## src/rtl/ahb_burst_master_if.sv

```systemverilog
// rtl/ahb_burst_master_if.sv - command, write/read stream, status and AHB-Lite bus bundle for ahb_burst_master
interface ahb_burst_master_if #(
  parameter int DATA_WIDTH = 32,
  parameter int ADDR_BITS  = 12
);
  logic                  cmd_valid_i;
  logic                  cmd_ready_o;
  logic                  cmd_write_i;
  logic [ADDR_BITS-1:0]  cmd_addr_i;
  logic [1:0]            cmd_len_i;

  logic [DATA_WIDTH-1:0] wdata_i;
  logic                  wdata_valid_i;
  logic                  wdata_ready_o;

  logic [DATA_WIDTH-1:0] rdata_o;
  logic                  rdata_valid_o;
  logic                  done_o;
  logic                  err_o;

  logic [ADDR_BITS-1:0]  haddr_o;
  logic [1:0]            htrans_o;
  logic                  hwrite_o;
  logic [2:0]            hsize_o;
  logic [2:0]            hburst_o;
  logic [3:0]            hprot_o;
  logic                  hmasterlock_o;
  logic [3:0]            hstrb_o;
  logic [DATA_WIDTH-1:0] hwdata_o;
  logic                  hready_i;
  logic                  hresp_i;
  logic [DATA_WIDTH-1:0] hrdata_i;

  modport master (
    input  cmd_valid_i, cmd_write_i, cmd_addr_i, cmd_len_i,
    input  wdata_i, wdata_valid_i,
    input  hready_i, hresp_i, hrdata_i,
    output cmd_ready_o, wdata_ready_o, rdata_o, rdata_valid_o, done_o, err_o,
    output haddr_o, htrans_o, hwrite_o, hsize_o, hburst_o, hprot_o,
    output hmasterlock_o, hstrb_o, hwdata_o
  );

  modport slave (
    output cmd_valid_i, cmd_write_i, cmd_addr_i, cmd_len_i,
    output wdata_i, wdata_valid_i,
    output hready_i, hresp_i, hrdata_i,
    input  cmd_ready_o, wdata_ready_o, rdata_o, rdata_valid_o, done_o, err_o,
    input  haddr_o, htrans_o, hwrite_o, hsize_o, hburst_o, hprot_o,
    input  hmasterlock_o, hstrb_o, hwdata_o
  );
endinterface

```

## src/rtl/ahb_burst_master.sv

```systemverilog
// rtl/ahb_burst_master.sv - AHB-Lite INCR burst master with pipelined address/data phases
// htrans is combinational so BUSY/IDLE insertion follows wdata_valid_i without a bubble.
module ahb_burst_master #(
  parameter int DATA_WIDTH = 32,
  parameter int ADDR_BITS  = 12
) (
  input logic               hclk_i,
  input logic               hrst_i,
  ahb_burst_master_if.master bus
);
  typedef enum logic [1:0] {IDLE, ADDR, DATA_LAST, ERR} state_t;

  localparam logic [1:0] TR_IDLE   = 2'b00;
  localparam logic [1:0] TR_BUSY   = 2'b01;
  localparam logic [1:0] TR_NONSEQ = 2'b10;
  localparam logic [1:0] TR_SEQ    = 2'b11;

  state_t                state_q, state_n;
  logic [ADDR_BITS-1:0]  haddr_q, haddr_n;
  logic                  hwrite_q, hwrite_n;
  logic [2:0]            hburst_q, hburst_n;
  logic [DATA_WIDTH-1:0] hwdata_q, hwdata_n;
  logic [DATA_WIDTH-1:0] rdata_q, rdata_n;
  logic [4:0]            beats_q, beats_n;
  logic                  first_q, first_n;
  logic                  dphase_q, dphase_n;
  logic                  stall_q, stall_n;
  logic [1:0]            hold_trans_q, hold_trans_n;
  logic                  rvalid_q, rvalid_n;
  logic                  done_q, done_n;
  logic                  err_q, err_n;

  logic [1:0]            htrans_c;
  logic                  err_now;
  logic                  addr_done;
  logic                  wdata_rdy;

  logic [4:0]            cmd_beats;
  logic [4:0]            beats_m1;
  logic [2:0]            cmd_burst;
  logic [10:0]           last_off;
  logic                  crosses;

  always_comb begin
    cmd_beats = 5'd16;
    cmd_burst = 3'b111;
    case (bus.cmd_len_i)
      2'b00:   begin cmd_beats = 5'd1; cmd_burst = 3'b000; end
      2'b01:   begin cmd_beats = 5'd4; cmd_burst = 3'b011; end
      2'b10:   begin cmd_beats = 5'd8; cmd_burst = 3'b101; end
      default: begin cmd_beats = 5'd16; cmd_burst = 3'b111; end
    endcase
    beats_m1 = cmd_beats - 5'd1;
    // a carry out of the 1 KB page offset means the last beat lands in the next page
    last_off = {1'b0, bus.cmd_addr_i[9:0]} + {4'd0, beats_m1, 2'b00};
    crosses  = last_off[10];
  end

  always_comb begin
    state_n      = state_q;
    haddr_n      = haddr_q;
    hwrite_n     = hwrite_q;
    hburst_n     = hburst_q;
    hwdata_n     = hwdata_q;
    rdata_n      = rdata_q;
    beats_n      = beats_q;
    first_n      = first_q;
    dphase_n     = dphase_q;
    stall_n      = 1'b0;
    hold_trans_n = TR_IDLE;
    rvalid_n     = 1'b0;
    done_n       = 1'b0;
    err_n        = 1'b0;

    htrans_c = TR_IDLE;
    if (state_q == ADDR) begin
      // a waited address phase keeps exactly what it presented last cycle
      if (stall_q)
        htrans_c = hold_trans_q;
      else if (!hwrite_q || bus.wdata_valid_i)
        htrans_c = first_q ? TR_NONSEQ : TR_SEQ;
      else
        htrans_c = first_q ? TR_IDLE : TR_BUSY;
    end
    err_now = dphase_q && bus.hresp_i && (state_q == ADDR || state_q == DATA_LAST);
    if (err_now)
      htrans_c = TR_IDLE;
    addr_done = bus.hready_i && (htrans_c == TR_NONSEQ || htrans_c == TR_SEQ);
    wdata_rdy = addr_done && hwrite_q;

    case (state_q)
      IDLE: begin
        if (bus.cmd_valid_i) begin
          if (crosses) begin
            done_n = 1'b1;
            err_n  = 1'b1;
          end else begin
            state_n  = ADDR;
            haddr_n  = bus.cmd_addr_i;
            hwrite_n = bus.cmd_write_i;
            hburst_n = cmd_burst;
            beats_n  = cmd_beats;
            first_n  = 1'b1;
            dphase_n = 1'b0;
          end
        end
      end
      ADDR: begin
        stall_n      = !bus.hready_i;
        hold_trans_n = htrans_c;
        if (err_now) begin
          dphase_n = 1'b0;
          if (bus.hready_i) begin
            done_n  = 1'b1;
            err_n   = 1'b1;
            state_n = IDLE;
          end else begin
            state_n = ERR;
          end
        end else if (bus.hready_i) begin
          if (dphase_q && !hwrite_q) begin
            rdata_n  = bus.hrdata_i;
            rvalid_n = 1'b1;
          end
          dphase_n = addr_done;
          if (addr_done) begin
            haddr_n = haddr_q + ADDR_BITS'(4);
            beats_n = beats_q - 5'd1;
            first_n = 1'b0;
            if (hwrite_q)
              hwdata_n = bus.wdata_i;
            if (beats_q == 5'd1)
              state_n = DATA_LAST;
          end
        end
      end
      DATA_LAST: begin
        if (err_now) begin
          dphase_n = 1'b0;
          if (bus.hready_i) begin
            done_n  = 1'b1;
            err_n   = 1'b1;
            state_n = IDLE;
          end else begin
            state_n = ERR;
          end
        end else if (bus.hready_i) begin
          if (!hwrite_q) begin
            rdata_n  = bus.hrdata_i;
            rvalid_n = 1'b1;
          end
          done_n   = 1'b1;
          dphase_n = 1'b0;
          state_n  = IDLE;
        end
      end
      ERR: begin
        if (bus.hready_i) begin
          done_n  = 1'b1;
          err_n   = 1'b1;
          state_n = IDLE;
        end
      end
      default: state_n = IDLE;
    endcase
  end

  always_ff @(posedge hclk_i) begin
    if (hrst_i) begin
      state_q      <= IDLE;
      haddr_q      <= '0;
      hwrite_q     <= 1'b0;
      hburst_q     <= 3'b000;
      hwdata_q     <= '0;
      rdata_q      <= '0;
      beats_q      <= 5'd0;
      first_q      <= 1'b0;
      dphase_q     <= 1'b0;
      stall_q      <= 1'b0;
      hold_trans_q <= TR_IDLE;
      rvalid_q     <= 1'b0;
      done_q       <= 1'b0;
      err_q        <= 1'b0;
    end else begin
      state_q      <= state_n;
      haddr_q      <= haddr_n;
      hwrite_q     <= hwrite_n;
      hburst_q     <= hburst_n;
      hwdata_q     <= hwdata_n;
      rdata_q      <= rdata_n;
      beats_q      <= beats_n;
      first_q      <= first_n;
      dphase_q     <= dphase_n;
      stall_q      <= stall_n;
      hold_trans_q <= hold_trans_n;
      rvalid_q     <= rvalid_n;
      done_q       <= done_n;
      err_q        <= err_n;
    end
  end

  assign bus.cmd_ready_o   = (state_q == IDLE) && !hrst_i;
  assign bus.wdata_ready_o = wdata_rdy;
  assign bus.rdata_o       = rdata_q;
  assign bus.rdata_valid_o = rvalid_q;
  assign bus.done_o        = done_q;
  assign bus.err_o         = err_q;
  assign bus.haddr_o       = haddr_q;
  assign bus.htrans_o      = htrans_c;
  assign bus.hwrite_o      = hwrite_q;
  assign bus.hsize_o       = 3'b010;
  assign bus.hburst_o      = hburst_q;
  assign bus.hprot_o       = 4'b0011;
  assign bus.hmasterlock_o = 1'b0;
  assign bus.hstrb_o       = 4'hF;
  assign bus.hwdata_o      = hwdata_q;
endmodule

```

## src/flat_wrapper.sv

```systemverilog
// flat-port wrapper written by rule: the top's interface ports become plain ports
module ahb_burst_master_flat 
#(
  parameter int DATA_WIDTH = 32,
  parameter int ADDR_BITS  = 12
)
  (hclk_i, hrst_i, bus_cmd_valid_i, bus_cmd_write_i, bus_cmd_addr_i, bus_cmd_len_i, bus_wdata_i, bus_wdata_valid_i, bus_hready_i, bus_hresp_i, bus_hrdata_i, bus_cmd_ready_o, bus_wdata_ready_o, bus_rdata_o, bus_rdata_valid_o, bus_done_o, bus_err_o, bus_haddr_o, bus_htrans_o, bus_hwrite_o, bus_hsize_o, bus_hburst_o, bus_hprot_o, bus_hmasterlock_o, bus_hstrb_o, bus_hwdata_o);
  ahb_burst_master_if #(.DATA_WIDTH(DATA_WIDTH), .ADDR_BITS(ADDR_BITS)) bus_i ();
  input logic hclk_i;
  input logic hrst_i;
  input wire logic [$bits(bus_i.cmd_valid_i)-1:0] bus_cmd_valid_i;
  input wire logic [$bits(bus_i.cmd_write_i)-1:0] bus_cmd_write_i;
  input wire logic [$bits(bus_i.cmd_addr_i)-1:0] bus_cmd_addr_i;
  input wire logic [$bits(bus_i.cmd_len_i)-1:0] bus_cmd_len_i;
  input wire logic [$bits(bus_i.wdata_i)-1:0] bus_wdata_i;
  input wire logic [$bits(bus_i.wdata_valid_i)-1:0] bus_wdata_valid_i;
  input wire logic [$bits(bus_i.hready_i)-1:0] bus_hready_i;
  input wire logic [$bits(bus_i.hresp_i)-1:0] bus_hresp_i;
  input wire logic [$bits(bus_i.hrdata_i)-1:0] bus_hrdata_i;
  output wire logic [$bits(bus_i.cmd_ready_o)-1:0] bus_cmd_ready_o;
  output wire logic [$bits(bus_i.wdata_ready_o)-1:0] bus_wdata_ready_o;
  output wire logic [$bits(bus_i.rdata_o)-1:0] bus_rdata_o;
  output wire logic [$bits(bus_i.rdata_valid_o)-1:0] bus_rdata_valid_o;
  output wire logic [$bits(bus_i.done_o)-1:0] bus_done_o;
  output wire logic [$bits(bus_i.err_o)-1:0] bus_err_o;
  output wire logic [$bits(bus_i.haddr_o)-1:0] bus_haddr_o;
  output wire logic [$bits(bus_i.htrans_o)-1:0] bus_htrans_o;
  output wire logic [$bits(bus_i.hwrite_o)-1:0] bus_hwrite_o;
  output wire logic [$bits(bus_i.hsize_o)-1:0] bus_hsize_o;
  output wire logic [$bits(bus_i.hburst_o)-1:0] bus_hburst_o;
  output wire logic [$bits(bus_i.hprot_o)-1:0] bus_hprot_o;
  output wire logic [$bits(bus_i.hmasterlock_o)-1:0] bus_hmasterlock_o;
  output wire logic [$bits(bus_i.hstrb_o)-1:0] bus_hstrb_o;
  output wire logic [$bits(bus_i.hwdata_o)-1:0] bus_hwdata_o;
  assign bus_i.cmd_valid_i = bus_cmd_valid_i;
  assign bus_i.cmd_write_i = bus_cmd_write_i;
  assign bus_i.cmd_addr_i = bus_cmd_addr_i;
  assign bus_i.cmd_len_i = bus_cmd_len_i;
  assign bus_i.wdata_i = bus_wdata_i;
  assign bus_i.wdata_valid_i = bus_wdata_valid_i;
  assign bus_i.hready_i = bus_hready_i;
  assign bus_i.hresp_i = bus_hresp_i;
  assign bus_i.hrdata_i = bus_hrdata_i;
  assign bus_cmd_ready_o = bus_i.cmd_ready_o;
  assign bus_wdata_ready_o = bus_i.wdata_ready_o;
  assign bus_rdata_o = bus_i.rdata_o;
  assign bus_rdata_valid_o = bus_i.rdata_valid_o;
  assign bus_done_o = bus_i.done_o;
  assign bus_err_o = bus_i.err_o;
  assign bus_haddr_o = bus_i.haddr_o;
  assign bus_htrans_o = bus_i.htrans_o;
  assign bus_hwrite_o = bus_i.hwrite_o;
  assign bus_hsize_o = bus_i.hsize_o;
  assign bus_hburst_o = bus_i.hburst_o;
  assign bus_hprot_o = bus_i.hprot_o;
  assign bus_hmasterlock_o = bus_i.hmasterlock_o;
  assign bus_hstrb_o = bus_i.hstrb_o;
  assign bus_hwdata_o = bus_i.hwdata_o;
  ahb_burst_master #(.DATA_WIDTH(DATA_WIDTH), .ADDR_BITS(ADDR_BITS)) u_core (.hclk_i(hclk_i), .hrst_i(hrst_i), .bus(bus_i));
endmodule
```

## config.mk

```make
export PLATFORM = asap7
export DESIGN_NAME = ahb_burst_master_flat
export DESIGN_NICKNAME = d
export VERILOG_FILES = /design/src/rtl/ahb_burst_master_if.sv /design/src/rtl/ahb_burst_master.sv /design/src/flat_wrapper.sv
export SDC_FILE = /design/constraint.sdc
export NUM_CORES = 1
export LEC_CHECK = 0
export BUFFER_PORTS_ARGS = -buffer_cell BUFx4_ASAP7_75t_R
export CORE_MARGIN = 1.5
export CORE_UTILIZATION = 46
export CORNER = TC
export CTS_CLUSTER_DIAMETER = 15
export DETAILED_ROUTE_END_ITERATION = 8
export HOLD_SLACK_MARGIN = 6.0
export PLACE_DENSITY = 0.78
export SETUP_SLACK_MARGIN = 10.0
export SLEW_MARGIN = 20
export SYNTH_ARGS = -nofsm -noshare
export SYNTH_HDL_FRONTEND = slang
export SYNTH_SLANG_ARGS = --single-unit
```

## constraint.sdc

```tcl
# times in ps, capacitances in fF
create_clock -name hclk_i -period 300 [get_ports hclk_i]
set_clock_uncertainty 5 [all_clocks]
set_input_delay 15 -clock hclk_i [delete_from_list [all_inputs] [get_ports hclk_i]]
set_output_delay 15 -clock hclk_i [all_outputs]
set_load 0.5 [all_outputs]
```

==> results of run 1 <==
## area by class of cell
cell class | instances | area [µm²]
Fill cell | 593 | 37.6
Timing Repair Buffer | 366 | 32.7
Multi-Input combinational cell | 276 | 28.6
Sequential cell | 95 | 27.7
Inverter | 100 | 4.49
Tap cell | 86 | 2.51
Clock buffer | 11 | 1.56
Clock inverter | 5 | 0.962
Tie cell | 12 | 0.525
## timing repair
action / CTS / global route
resized for setup: 11 / 10
endpoints found under the setup margin: 29 / 39
cloned: 1 / 2
hold buffers: 158 / 6
pin swaps: 2 / 5
hold endpoints to repair: 86 / 6
setup buffers: 8 / 2
## worst max-delay path, stage by stage (launching register included)
cell,delay (ps)
DFFHQNx1,59
BUFx3,24
INVx1,13
AND2x2,28
OR3x1,30
AO21x2,31
BUFx6f,31
NAND2x1,18
OA211x2,28
## kinds of logic (layout without fill, tap and decap cells)
kind of cell               count (synthesis)  count (layout)  share of synthesized area [%]
xor gates and xnor gates                   3               3                          0.774
DFF                                       95              95                           43.2
and+or+nand+nor                          106             107                           15.0
adders and majority gates                  1               1                          0.205
other                                      2              12                          0.137
AOI/OAI and AO/OA                        165             165                           28.2
buffers and inverters                    147             482                           12.4
## cell usage after synthesis, drive strengths merged
| library cell | instances |
|---|---|
| OR4 | 2 |
| AOI211 | 3 |
| AOI21 | 6 |
| AO22 | 1 |
| OR5 | 2 |
| AO21 | 51 |
| OA211 | 75 |
| OA22 | 1 |
| NOR2 | 8 |
| NAND2 | 46 |
| TIELO | 1 |
| OR2 | 3 |
| BUF | 47 |
| XNOR2 | 3 |
| MAJ | 1 |
| OAI22 | 1 |
| AND3 | 11 |
| AO221 | 3 |
| AND2 | 16 |
| OAI21 | 2 |
| INV | 100 |
| TIEHI | 1 |
| OA21 | 12 |
| AO211 | 1 |
| DFFHQN | 95 |
| AO32 | 9 |
| AND4 | 5 |
| OR3 | 13 |
## final timing paths
kind              slack, ps                      to  cells after the start         startpoint
setup / recovery         12  u_core.bus.rdata_o[20]                      8    u_core.dphase_q
hold / removal            9   u_core.bus.haddr_o[5]                      4             hrst_i
setup reg to reg         12  u_core.bus.rdata_o[20]                      8    u_core.dphase_q
hold reg to reg          68       u_core.beats_q[2]                      1  u_core.beats_q[2]
## report_power, final
part	switching, µW	internal (µW)
registers	25.1	433
clock network	141	113
logic	152	213
## flip-flops by register name (all words and copies together) (netlist names), 2 cells and up
| name | flops |
|---|---|
| u_core.bus.hwdata_o | 32 |
| u_core.bus.rdata_o | 32 |
| u_core.hold_trans_q | 2 |
| u_core.beats_q | 5 |
| u_core.bus.hburst_o | 3 |
| u_core.state_q | 2 |
| u_core.bus.haddr_o | 12 |
## through the flow
step | cells | worst slack, ps | total power, µW
after CTS | 942 | 6.06 | 1060
after global routing | 951 | 6.59 | 1110
after detailed placement | 759 | 7.31 | 779
final | 951 | 12.1 | 1080
after global placement | 759 | 14.4 | 776
after floorplan | 529 | 12.9 | 672
## layer usage
layer	routed length, µm	part of all wire (%)	track usage [%]
M4	261	13	3.82
M6	0	0	0
M5	103	5.3	3.63
M3	923	48	20.7
M2	648	33	22.0
M7	0	0	0
==> impl_results.md, run 1 <==
- Status: finished, final reports clean
- CTS sink cnt: 95
- Post-synthesis cell type count: 37
- Post-synth top area share: between 40 and 50%
- Pwr dens: 10900 nW/µm²
- Setup violators final: 0
- Max-cap violations: 0
- Commonest non-fill, non-tap cells in the layout: BUFx4, BUFx2, DFFHQNx1
- Pleak: 0.104 µW
- Finished Cell Area: approximately 99 µm²
- Post-Syn Instances: a little over 500
- Yosys top cell by area: DFFHQNx1
- Largest net degree at the start of global routing: 55
- Startpoint types: flop
- Routed WL: 1940 µm
- Clock Tree Buf Depth: 2
- H-Tree Depth: 3
- TritonCTS buffer count: 9
- Routability congestion estimate: 0.596
- Synth Warn #: 1
- CTS tree: built
- Clock transition at path regs: 31 ps
- Share of cells above drive strength 1: 58.6%
- CTS root buffer: BUFx4
- Netlist Area Pre-Place: 64.1 µm²
- Dpl cell area: slightly above 80 µm²
- Residual DRC: 0
- Buffers on Ports: 171
- Post-route ant nets: 0
- # diodes: 0
- Via density: 6.60
- Drt wl/cell: slightly above 2 µm
- GRT Overall Usage: about a tenth
- Most common cell after layout, fill and taps aside: BUFx4
- Area grow syn2layout: 54.6%
- Dpl hpwl: roughly 1300 µm
- Max Clock Freq: 3.47 GHz
- RSZ-0062 raised after global routing: true
- Critical path class: reg2reg
- Fin crit share: a little over nine tenths
- Slew @ Worst Pin: 87.6 ps
- Worst EP required: 350 ps
- Sequential fraction of the synthesis area: 43.2%
- #FFs+latches synth: 95
- Final Hold Viols: 0
- Number of global-route vias before repair: 5920
- Final Critical Period: 288 ps
- Die Footprint: 219 µm²
- Pins Over Slew Limit: 0
- Io pins: 184
- Gr ovfl total: 0
- Initial Util: 46.9%
- Drt pass-1 iters: 4
- Largest cells by area after synthesis: DFFHQNx1, OA211x2, AO21x1, INVx1, NAND2x1
- WHS: 9.45 ps
- Nets: ~950
- Core footprint: 137 µm²
- Crit Path Max Fanout: 30
- DRT iter0 DRCs: 169
- Min-Delay Path Class: in2reg
- Die span in x: 14.8 µm
- Via count: around 6300
- CP arrival: 338 ps
- Core Util, Final: 72.5%
- Worst Setup End Kind: flop
- FP Rows: 43
- Die Y-Extent: between 10 and 15 µm
- Max-slew headroom: around 73%
- VDD IR max: ~0.0045 V
- First-pass GRT wire length: 2860 µm
- Mean post-synth cell area: 0.123 µm²
- Clock latency on the worst-skew pair: 67 ps
- Final setup TNS: 0 ps
Note: power is estimated with default switching activity, not from simulation.
==> run 2, diff against run 1 <==
--- a/config.mk
+++ b/config.mk
@@ -7,12 +7,13 @@
 export LEC_CHECK = 0
 export BUFFER_PORTS_ARGS = -buffer_cell BUFx4_ASAP7_75t_R
 export CORE_MARGIN = 1.5
-export CORE_UTILIZATION = 46
+export CORE_UTILIZATION = 47
 export CORNER = TC
+export CTS_BUF_LIST = BUFx8_ASAP7_75t_R
 export CTS_CLUSTER_DIAMETER = 15
 export DETAILED_ROUTE_END_ITERATION = 8
 export HOLD_SLACK_MARGIN = 6.0
-export PLACE_DENSITY = 0.78
+export PLACE_DENSITY = 0.79
 export SETUP_SLACK_MARGIN = 10.0
 export SLEW_MARGIN = 20
 export SYNTH_ARGS = -nofsm -noshare
==> run 2 against run 1 <==
Global-route usage decreased by 0.48 points. Register-to-register slack about the same. Power decreased by 1.8%. Via count decreased by 9.6%. Non-clock buffer count decreased by 85. Critical path type unchanged. Critical endpoint is now u_core.beats_q[2]. Largest cell class is now multi-input gates. Largest power group unchanged.
==> impl_results.md, run 2 (synthesized netlist as in run 1, its figures left out) <==
- Number of fill cells: 648 (was 593)
- Share of cells above drive strength 1: 53.8% (was 58.6%)
- R2R setup slack: 11 ps (was 12 ps)
- Worst Setup End Kind: flop (unchanged)
- CTS sink cnt: 95 (unchanged)
- CP arrival: 330 ps (was 338 ps)
- CTS root buffer: BUFx8 (was BUFx4)
- Initial Util: 48.7% (was 46.9%)
- TritonCTS buffer count: 9 (unchanged)
- Startpoint types: flop (unchanged)
- Worst reg2reg path depth: 8 (unchanged)
- Number of global-route vias before repair: 5436 (was 5920)
- FP Rows: 42 (was 43)
- Worst R2R End: u_core.beats_q[2] (was u_core.bus.rdata_o[20])
- Clock Tree Buf Depth: 2 (unchanged)
- Clock latency on the worst-skew pair: 54 ps (was 67 ps)
- Gr ovfl total: 0 (unchanged)
- Die span in x: 14.7 µm (was 14.8 µm)
- Buffers on Ports: 171 (unchanged)
- Nets: 859 (was 945)
- DRT iter0 DRCs: 125 (was 169)
- Reg power frac: 43.5% (was 42.5%)
- Area grow syn2layout: 44.0% (was 54.6%)
- Max Clock Freq: 3.47 GHz (about the same)
- Clock power share: 24.7% (was 23.5%)
- Finished Layout Cells: 863 (was 951)
- Crit path capture: u_core.beats_q[2] (was u_core.bus.rdata_o[20])
- Placed Cells: 758 (was 759)
- Logic pwr share: 31.8% (was 33.9%)
- Status: finished, final reports clean (unchanged)
- Most common cell after layout, fill and taps aside: BUFx4 (unchanged)
- Worst Setup SP: u_core.state_q[1] (was u_core.dphase_q)
- Die Y-Extent: 14.7 µm (was 14.8 µm)
- Largest net degree at the start of global routing: 41 (was 55)
- Pleak: 0.0981 µW (was 0.104 µW)
- Psw: 298 µW (was 318 µW)
- Final Critical Period: 289 ps (was 288 ps)
- Dpl ws: 8.89 ps (was 7.31 ps)
- Clock transition at path regs: 19 ps (was 31 ps)
- Commonest non-fill, non-tap cells in the layout: BUFx4, INVx1, DFFHQNx1 (was BUFx4, BUFx2, DFFHQNx1)
- Critical path class: reg2reg (unchanged)
- Via density: 6.57 (was 6.60)
- Drt pass-1 iters: 4 (unchanged)
- Final setup TNS: 0 ps (unchanged)
- Via count: 5674 (was 6276)
- H-Tree Depth: 3 (unchanged)
- Dpl hpwl: 1270 µm (was 1260 µm)
- VDD IR max: 0.00402 V (was 0.00450 V)
- Min-Delay Path Class: in2reg (unchanged)
- Max-cap violations: 0 (unchanged)
- Core footprint: 132 µm² (was 137 µm²)
- Drt wl/cell: 2.05 µm (was 2.03 µm)
- Worst EP required: 341 ps (was 350 ps)
- Crit Path Max Fanout: 8 (was 30)
- Routed WL: 1770 µm (was 1940 µm)
- Slew @ Worst Pin: 81.7 ps (was 87.6 ps)
- First-pass GRT wire length: 2720 µm (was 2860 µm)
- Pwr dens: 11500 nW/µm² (was 10900 nW/µm²)
- Net Sw Frac: 28.1% (was 29.5%)
- GRT Overall Usage: 9.80% (was 10.3%)
- Die Footprint: 215 µm² (was 219 µm²)
- # diodes: 0 (unchanged)
- Power Internal: 760 µW (was 759 µW)
- Residual DRC: 0 (unchanged)
- Routability congestion estimate: 0.564 (was 0.596)
- Setup violators final: 0 (unchanged)
- CTS tree: built (unchanged)
- Final WS setup: 11.4 ps (was 12.1 ps)
- Max-slew headroom: 74.5% (was 72.6%)
- Reg2reg start: u_core.state_q[1] (was u_core.dphase_q)
- Fin crit share: 96.2% (was 96.0%)
- Post-route ant nets: 0 (unchanged)
- Pins Over Slew Limit: 0 (unchanged)
- Io pins: 184 (unchanged)
- RSZ-0062 raised after global routing: true (unchanged)
- Final Hold Viols: 0 (unchanged)
-- run 2: cell count changes in the layout (fill, tap and decap cells not counted), moves of 2 or more --
cell,previous run,this run
INVx1,94,96
BUFx4,180,171
INVx2,4,2
BUFx8,0,11
BUFx2,165,81
BUFx6f,5,3
CKINVDCx6p67,2,0
INVx3,4,6
-- run 2: worst min-delay path by stage --
stage	slack, ps	cells after the start	endpoint	startpoint
2_1_floorplan	20	2	u_core.bus.haddr_o[9]	bus_cmd_addr_i[9]
3_3_place_gp	43	2	u_core.bus.haddr_o[5]	hrst_i
3_5_place_dp	44	2	u_core.dphase_q	hrst_i
4_1_cts	6	4	u_core.bus.haddr_o[5]	bus_cmd_addr_i[5]
5_1_grt	7	3	u_core.bus.hwdata_o[4]	bus_wdata_i[4]
6_report	10	3	u_core.bus.hwdata_o[11]	bus_wdata_i[11]
-- run 2: critical path, cell delays in order, from the launching register on --
cell	delay [ps]
DFFHQNx1	56
BUFx3	25
INVx2	13
AO211x2	29
OR4x2	60
BUFx4f	31
NAND2x1	19
OA211x2	30
AOI211x1	11
-- run 2: repair_timing --
action                                  4_1_cts  5_1_grt
endpoints found under the setup margin        4        9
setup buffers                                 7        0
hold buffers                                 79        2
endpoints found under the hold margin        78        2
pin swaps                                     2        4
cloned                                        1        0
gates resized for setup                      10        4
-- run 2: final cells by class --
class	instances	area [µm²]	area share (%)
inverter	100	4.46	4.84
clock buffer	11	1.92	2.09
tap	84	2.45	2.66
clock inverter	5	0.379	0.411
sequential	95	27.7	30.0
timing repair buffer	281	26.3	28.5
multi-input combinational	275	28.5	30.9
tie	12	0.525	0.569
-- run 2: per-layer routing --
metal | wire length (µm) | vias to the layer above | global-route usage [%]
M7 | 0 | - | 0
M6 | 0 | 0 | 0
M5 | 117 | 0 | 4.25
M4 | 215 | 108 | 3.61
M3 | 797 | 416 | 18.7
M2 | 638 | 2925 | 21.4
M1 | - | 2225 | -
-- run 2: through the flow --
stage          util (%)  hold WS (ps)  instance area (µm²)  total power [µW]
4_1_cts            69.8          6.13                 92.0              1060
3_5_place_dp       63.0          43.9                 82.9               779
5_1_grt            70.1          7.35                 92.2              1090
6_report           70.1          10.0                 92.2              1060
3_3_place_gp       63.0          43.1                 82.9               776
2_1_floorplan         -          19.5                 64.5               672
-- run 2: power by group through the flow --
stage / Combinational, µW / Sequential [µW] / Clock [µW]
after global placement: 301 / 475 / 0
after global routing: 351 / 462 / 275
final: 336 / 460 / 261
after CTS: 333 / 460 / 264
after detailed placement: 303 / 476 / 0
after floorplan: 201 / 471 / 0
==> run 3, diff against run 2 <==
--- a/config.mk
+++ b/config.mk
@@ -7,14 +7,15 @@
 export LEC_CHECK = 0
 export BUFFER_PORTS_ARGS = -buffer_cell BUFx4_ASAP7_75t_R
 export CORE_MARGIN = 1.5
-export CORE_UTILIZATION = 47
+export CORE_UTILIZATION = 52
 export CORNER = TC
 export CTS_BUF_LIST = BUFx8_ASAP7_75t_R
 export CTS_CLUSTER_DIAMETER = 15
 export DETAILED_ROUTE_END_ITERATION = 8
 export HOLD_SLACK_MARGIN = 6.0
-export PLACE_DENSITY = 0.79
+export PLACE_DENSITY = 0.83
 export SETUP_SLACK_MARGIN = 10.0
+export SKIP_LAST_GASP = 1
 export SLEW_MARGIN = 20
 export SYNTH_ARGS = -nofsm -noshare
 export SYNTH_HDL_FRONTEND = slang
==> constraint.sdc (replaced) <==
# times in ps, capacitances in fF
create_clock -name hclk_i -period 320 [get_ports hclk_i]
set_clock_uncertainty 5 [all_clocks]
set_input_delay 16 -clock hclk_i [delete_from_list [all_inputs] [get_ports hclk_i]]
set_output_delay 16 -clock hclk_i [all_outputs]
set_load 0.5 [all_outputs]
==> run 3 against run 2 <==
Critical path type unchanged. Sequential power is 6.1% lower. Worst hold slack worse by 1.4 ps. Utilization is 6.2 points higher. Cell count is 1.5% lower. Sequential share of layout area is 0.37 points higher. Fmax is 4.7% lower. Count of clock-buffer cells in the layout stayed put. Final area is 1.2% lower. Combinational power is 9.2% lower. Worst setup slack better by 5.7 ps.
==> impl_results.md, run 3 (synthesized netlist as in run 1, its figures left out) <==
- Status: finished, final reports clean (unchanged)
- Crit Path Max Fanout: 28 (was 8)
- Max-slew headroom: 71.7% (was 74.5%)
- VDD IR max: 0.00811 V (was 0.00402 V)
- Hold Path End: u_core.stall_q (was u_core.bus.hwdata_o[11])
- Reg2reg start: u_core.state_q[0] (was u_core.state_q[1])
- Clock transition at path regs: 19 ps (about the same)
- Worst Setup End Kind: flop (unchanged)
- Pwr dens: 10800 nW/µm² (was 11500 nW/µm²)
- Die Footprint: 199 µm² (was 215 µm²)
- Max-cap violations: 0 (unchanged)
- Final WS setup: 17.1 ps (was 11.4 ps)
- Setup violators final: 0 (unchanged)
- Die Y-Extent: 14.1 µm (was 14.7 µm)
- FP Rows: 40 (was 42)
- Drt pass-1 iters: 3 (was 4)
- Worst R2R End: u_core.bus.hwdata_o[9] (was u_core.beats_q[2])
- DR WL M3: 783 µm (was 797 µm)
- Hold Crit Depth: 4 (was 3)
- Fin crit share: 94.6% (was 96.2%)
- TritonCTS buffer count: 9 (unchanged)
- Wire length on M2: 619 µm (was 638 µm)
- Final Critical Period: 303 ps (was 289 ps)
- Min-Delay Path Class: in2reg (unchanged)
- Core footprint: 120 µm² (was 132 µm²)
- CP arrival: 340 ps (was 330 ps)
- Post-route ant nets: 0 (unchanged)
- Final setup TNS: 0 ps (unchanged)
- Worst EP required: 357 ps (was 341 ps)
- Drt wl/cell: 2.05 µm (about the same)
- # diodes: 0 (unchanged)
- Residual DRC: 0 (unchanged)
- Finished Layout Cells: 850 (was 863)
- HP Start: bus_hready_i (was bus_wdata_i[11])
- Via density: 6.69 (was 6.57)
- Dpl cell area: 82.2 µm² (was 82.9 µm²)
- H-Tree Depth: 3 (unchanged)
- RSZ-0062 raised after global routing: false (was true)
- Placed Cells: 746 (was 758)
- Clock latency on the worst-skew pair: 55 ps (was 54 ps)
- Worst reg2reg path depth: 7 (was 8)
- Die span in x: 14.1 µm (was 14.7 µm)
- Io pins: 184 (unchanged)
- Routability congestion estimate: 0.549 (was 0.564)
- Initial Util: 53.6% (was 48.7%)
- Largest net degree at the start of global routing: 66 (was 41)
- CTS tree: built (unchanged)
- Max Clock Freq: 3.30 GHz (was 3.47 GHz)
- Critical path class: reg2reg (unchanged)
- Number of global-route vias before repair: 5378 (was 5436)
- Routed WL: 1740 µm (was 1770 µm)
- Final Hold Viols: 0 (unchanged)
- Clock Tree Buf Depth: 2 (unchanged)
- CTS root buffer: BUFx8 (unchanged)
- Via count: 5690 (was 5674)
- Dpl hpwl: 1230 µm (was 1270 µm)
- Slew @ Worst Pin: 90.5 ps (was 81.7 ps)
- Pleak: 0.0960 µW (was 0.0981 µW)
- Buffers on Ports: 171 (unchanged)
- WL M4: 233 µm (was 215 µm)
- Pins Over Slew Limit: 0 (unchanged)
- Commonest non-fill, non-tap cells in the layout: BUFx4, INVx1, DFFHQNx1 (unchanged)
- DRT iter0 DRCs: 176 (was 125)
- Most common cell after layout, fill and taps aside: BUFx4 (unchanged)
- Finished Cell Area: 91.1 µm² (was 92.2 µm²)
- Startpoint types: flop (unchanged)
- Share of cells above drive strength 1: 52.9% (was 53.8%)
- Nets: 850 (was 859)
- Gr ovfl total: 0 (unchanged)
- Dpl ws: 20.6 ps (was 8.89 ps)
- GRT Overall Usage: 10.3% (was 9.80%)
- CTS sink cnt: 95 (unchanged)
- First-pass GRT wire length: 2670 µm (was 2720 µm)
- Area grow syn2layout: 42.2% (was 44.0%)
- R2R setup slack: 17 ps (was 11 ps)
-- run 3: metrics by stage --
step / hold slack (ps) / utilization, % / total power, µW
finish: 8.68 / 76.2 / 983
global route: 7.95 / 76.2 / 1010
CTS: 8.42 / 76.0 / 982
detailed placement: 43.3 / 68.7 / 726
global placement: 43.3 / 68.7 / 722
floorplan: 20.5 / - / 630
-- run 3: layout make-up --
cell class	instances	area, µm²
clock buffers	11	1.92
clock inverters	5	0.379
fillers	548	28.4
inverters	100	4.43
multi-input cells	275	28.4
flip-flops and latches	95	27.7
well taps	80	2.33
tie cells	12	0.525
repair buffers	272	25.4
-- run 3: timing repair --
item,4_1_cts,5_1_grt
setup buffers,4,2
pin swaps,1,1
gates cloned,1,0
hold buffers,81,0
setup endpoints to repair,1,1
resized for setup,3,1
hold endpoints to repair,79,0
-- run 3: per-layer routing --
| layer | global-route usage (%) | part of all wire (%) |
|---|---|---|
| M2 | 23.0 | 36 |
| M3 | 19.5 | 45 |
| M4 | 3.95 | 13 |
| M5 | 4.42 | 6.0 |
| M6 | 0 | 0 |
| M7 | 0 | 0 |
-- run 3: worst max-delay path, cell delays in order, from the launching register on --
cell,delay [ps]
DFFHQNx1,61
INVx3,11
OA211x2,35
AND4x2,44
BUFx3,35
BUFx6f,34
AO21x1,26
OA211x2,27
-- run 3: how the worst max path moves through the flow --
stage / start / to / slack [ps]
3_3_place_gp: u_core.bus.haddr_o[5] / u_core.bus.haddr_o[11] / 25
3_5_place_dp: u_core.state_q[1] / u_core.bus.hwdata_o[4] / 21
6_report: u_core.state_q[0] / u_core.bus.hwdata_o[9] / 17
4_1_cts: u_core.bus.hwrite_o / bus_wdata_ready_o / 13
2_1_floorplan: u_core.bus.haddr_o[2] / u_core.bus.haddr_o[11] / 33
5_1_grt: u_core.bus.haddr_o[3] / u_core.bus.haddr_o[10] / 13
-- run 3: report_power, final --
| group | internal, µW | switching, µW |
|---|---|---|
| sequential | 409 | 22.9 |
| clock | 123 | 123 |
| combinational | 174 | 131 |
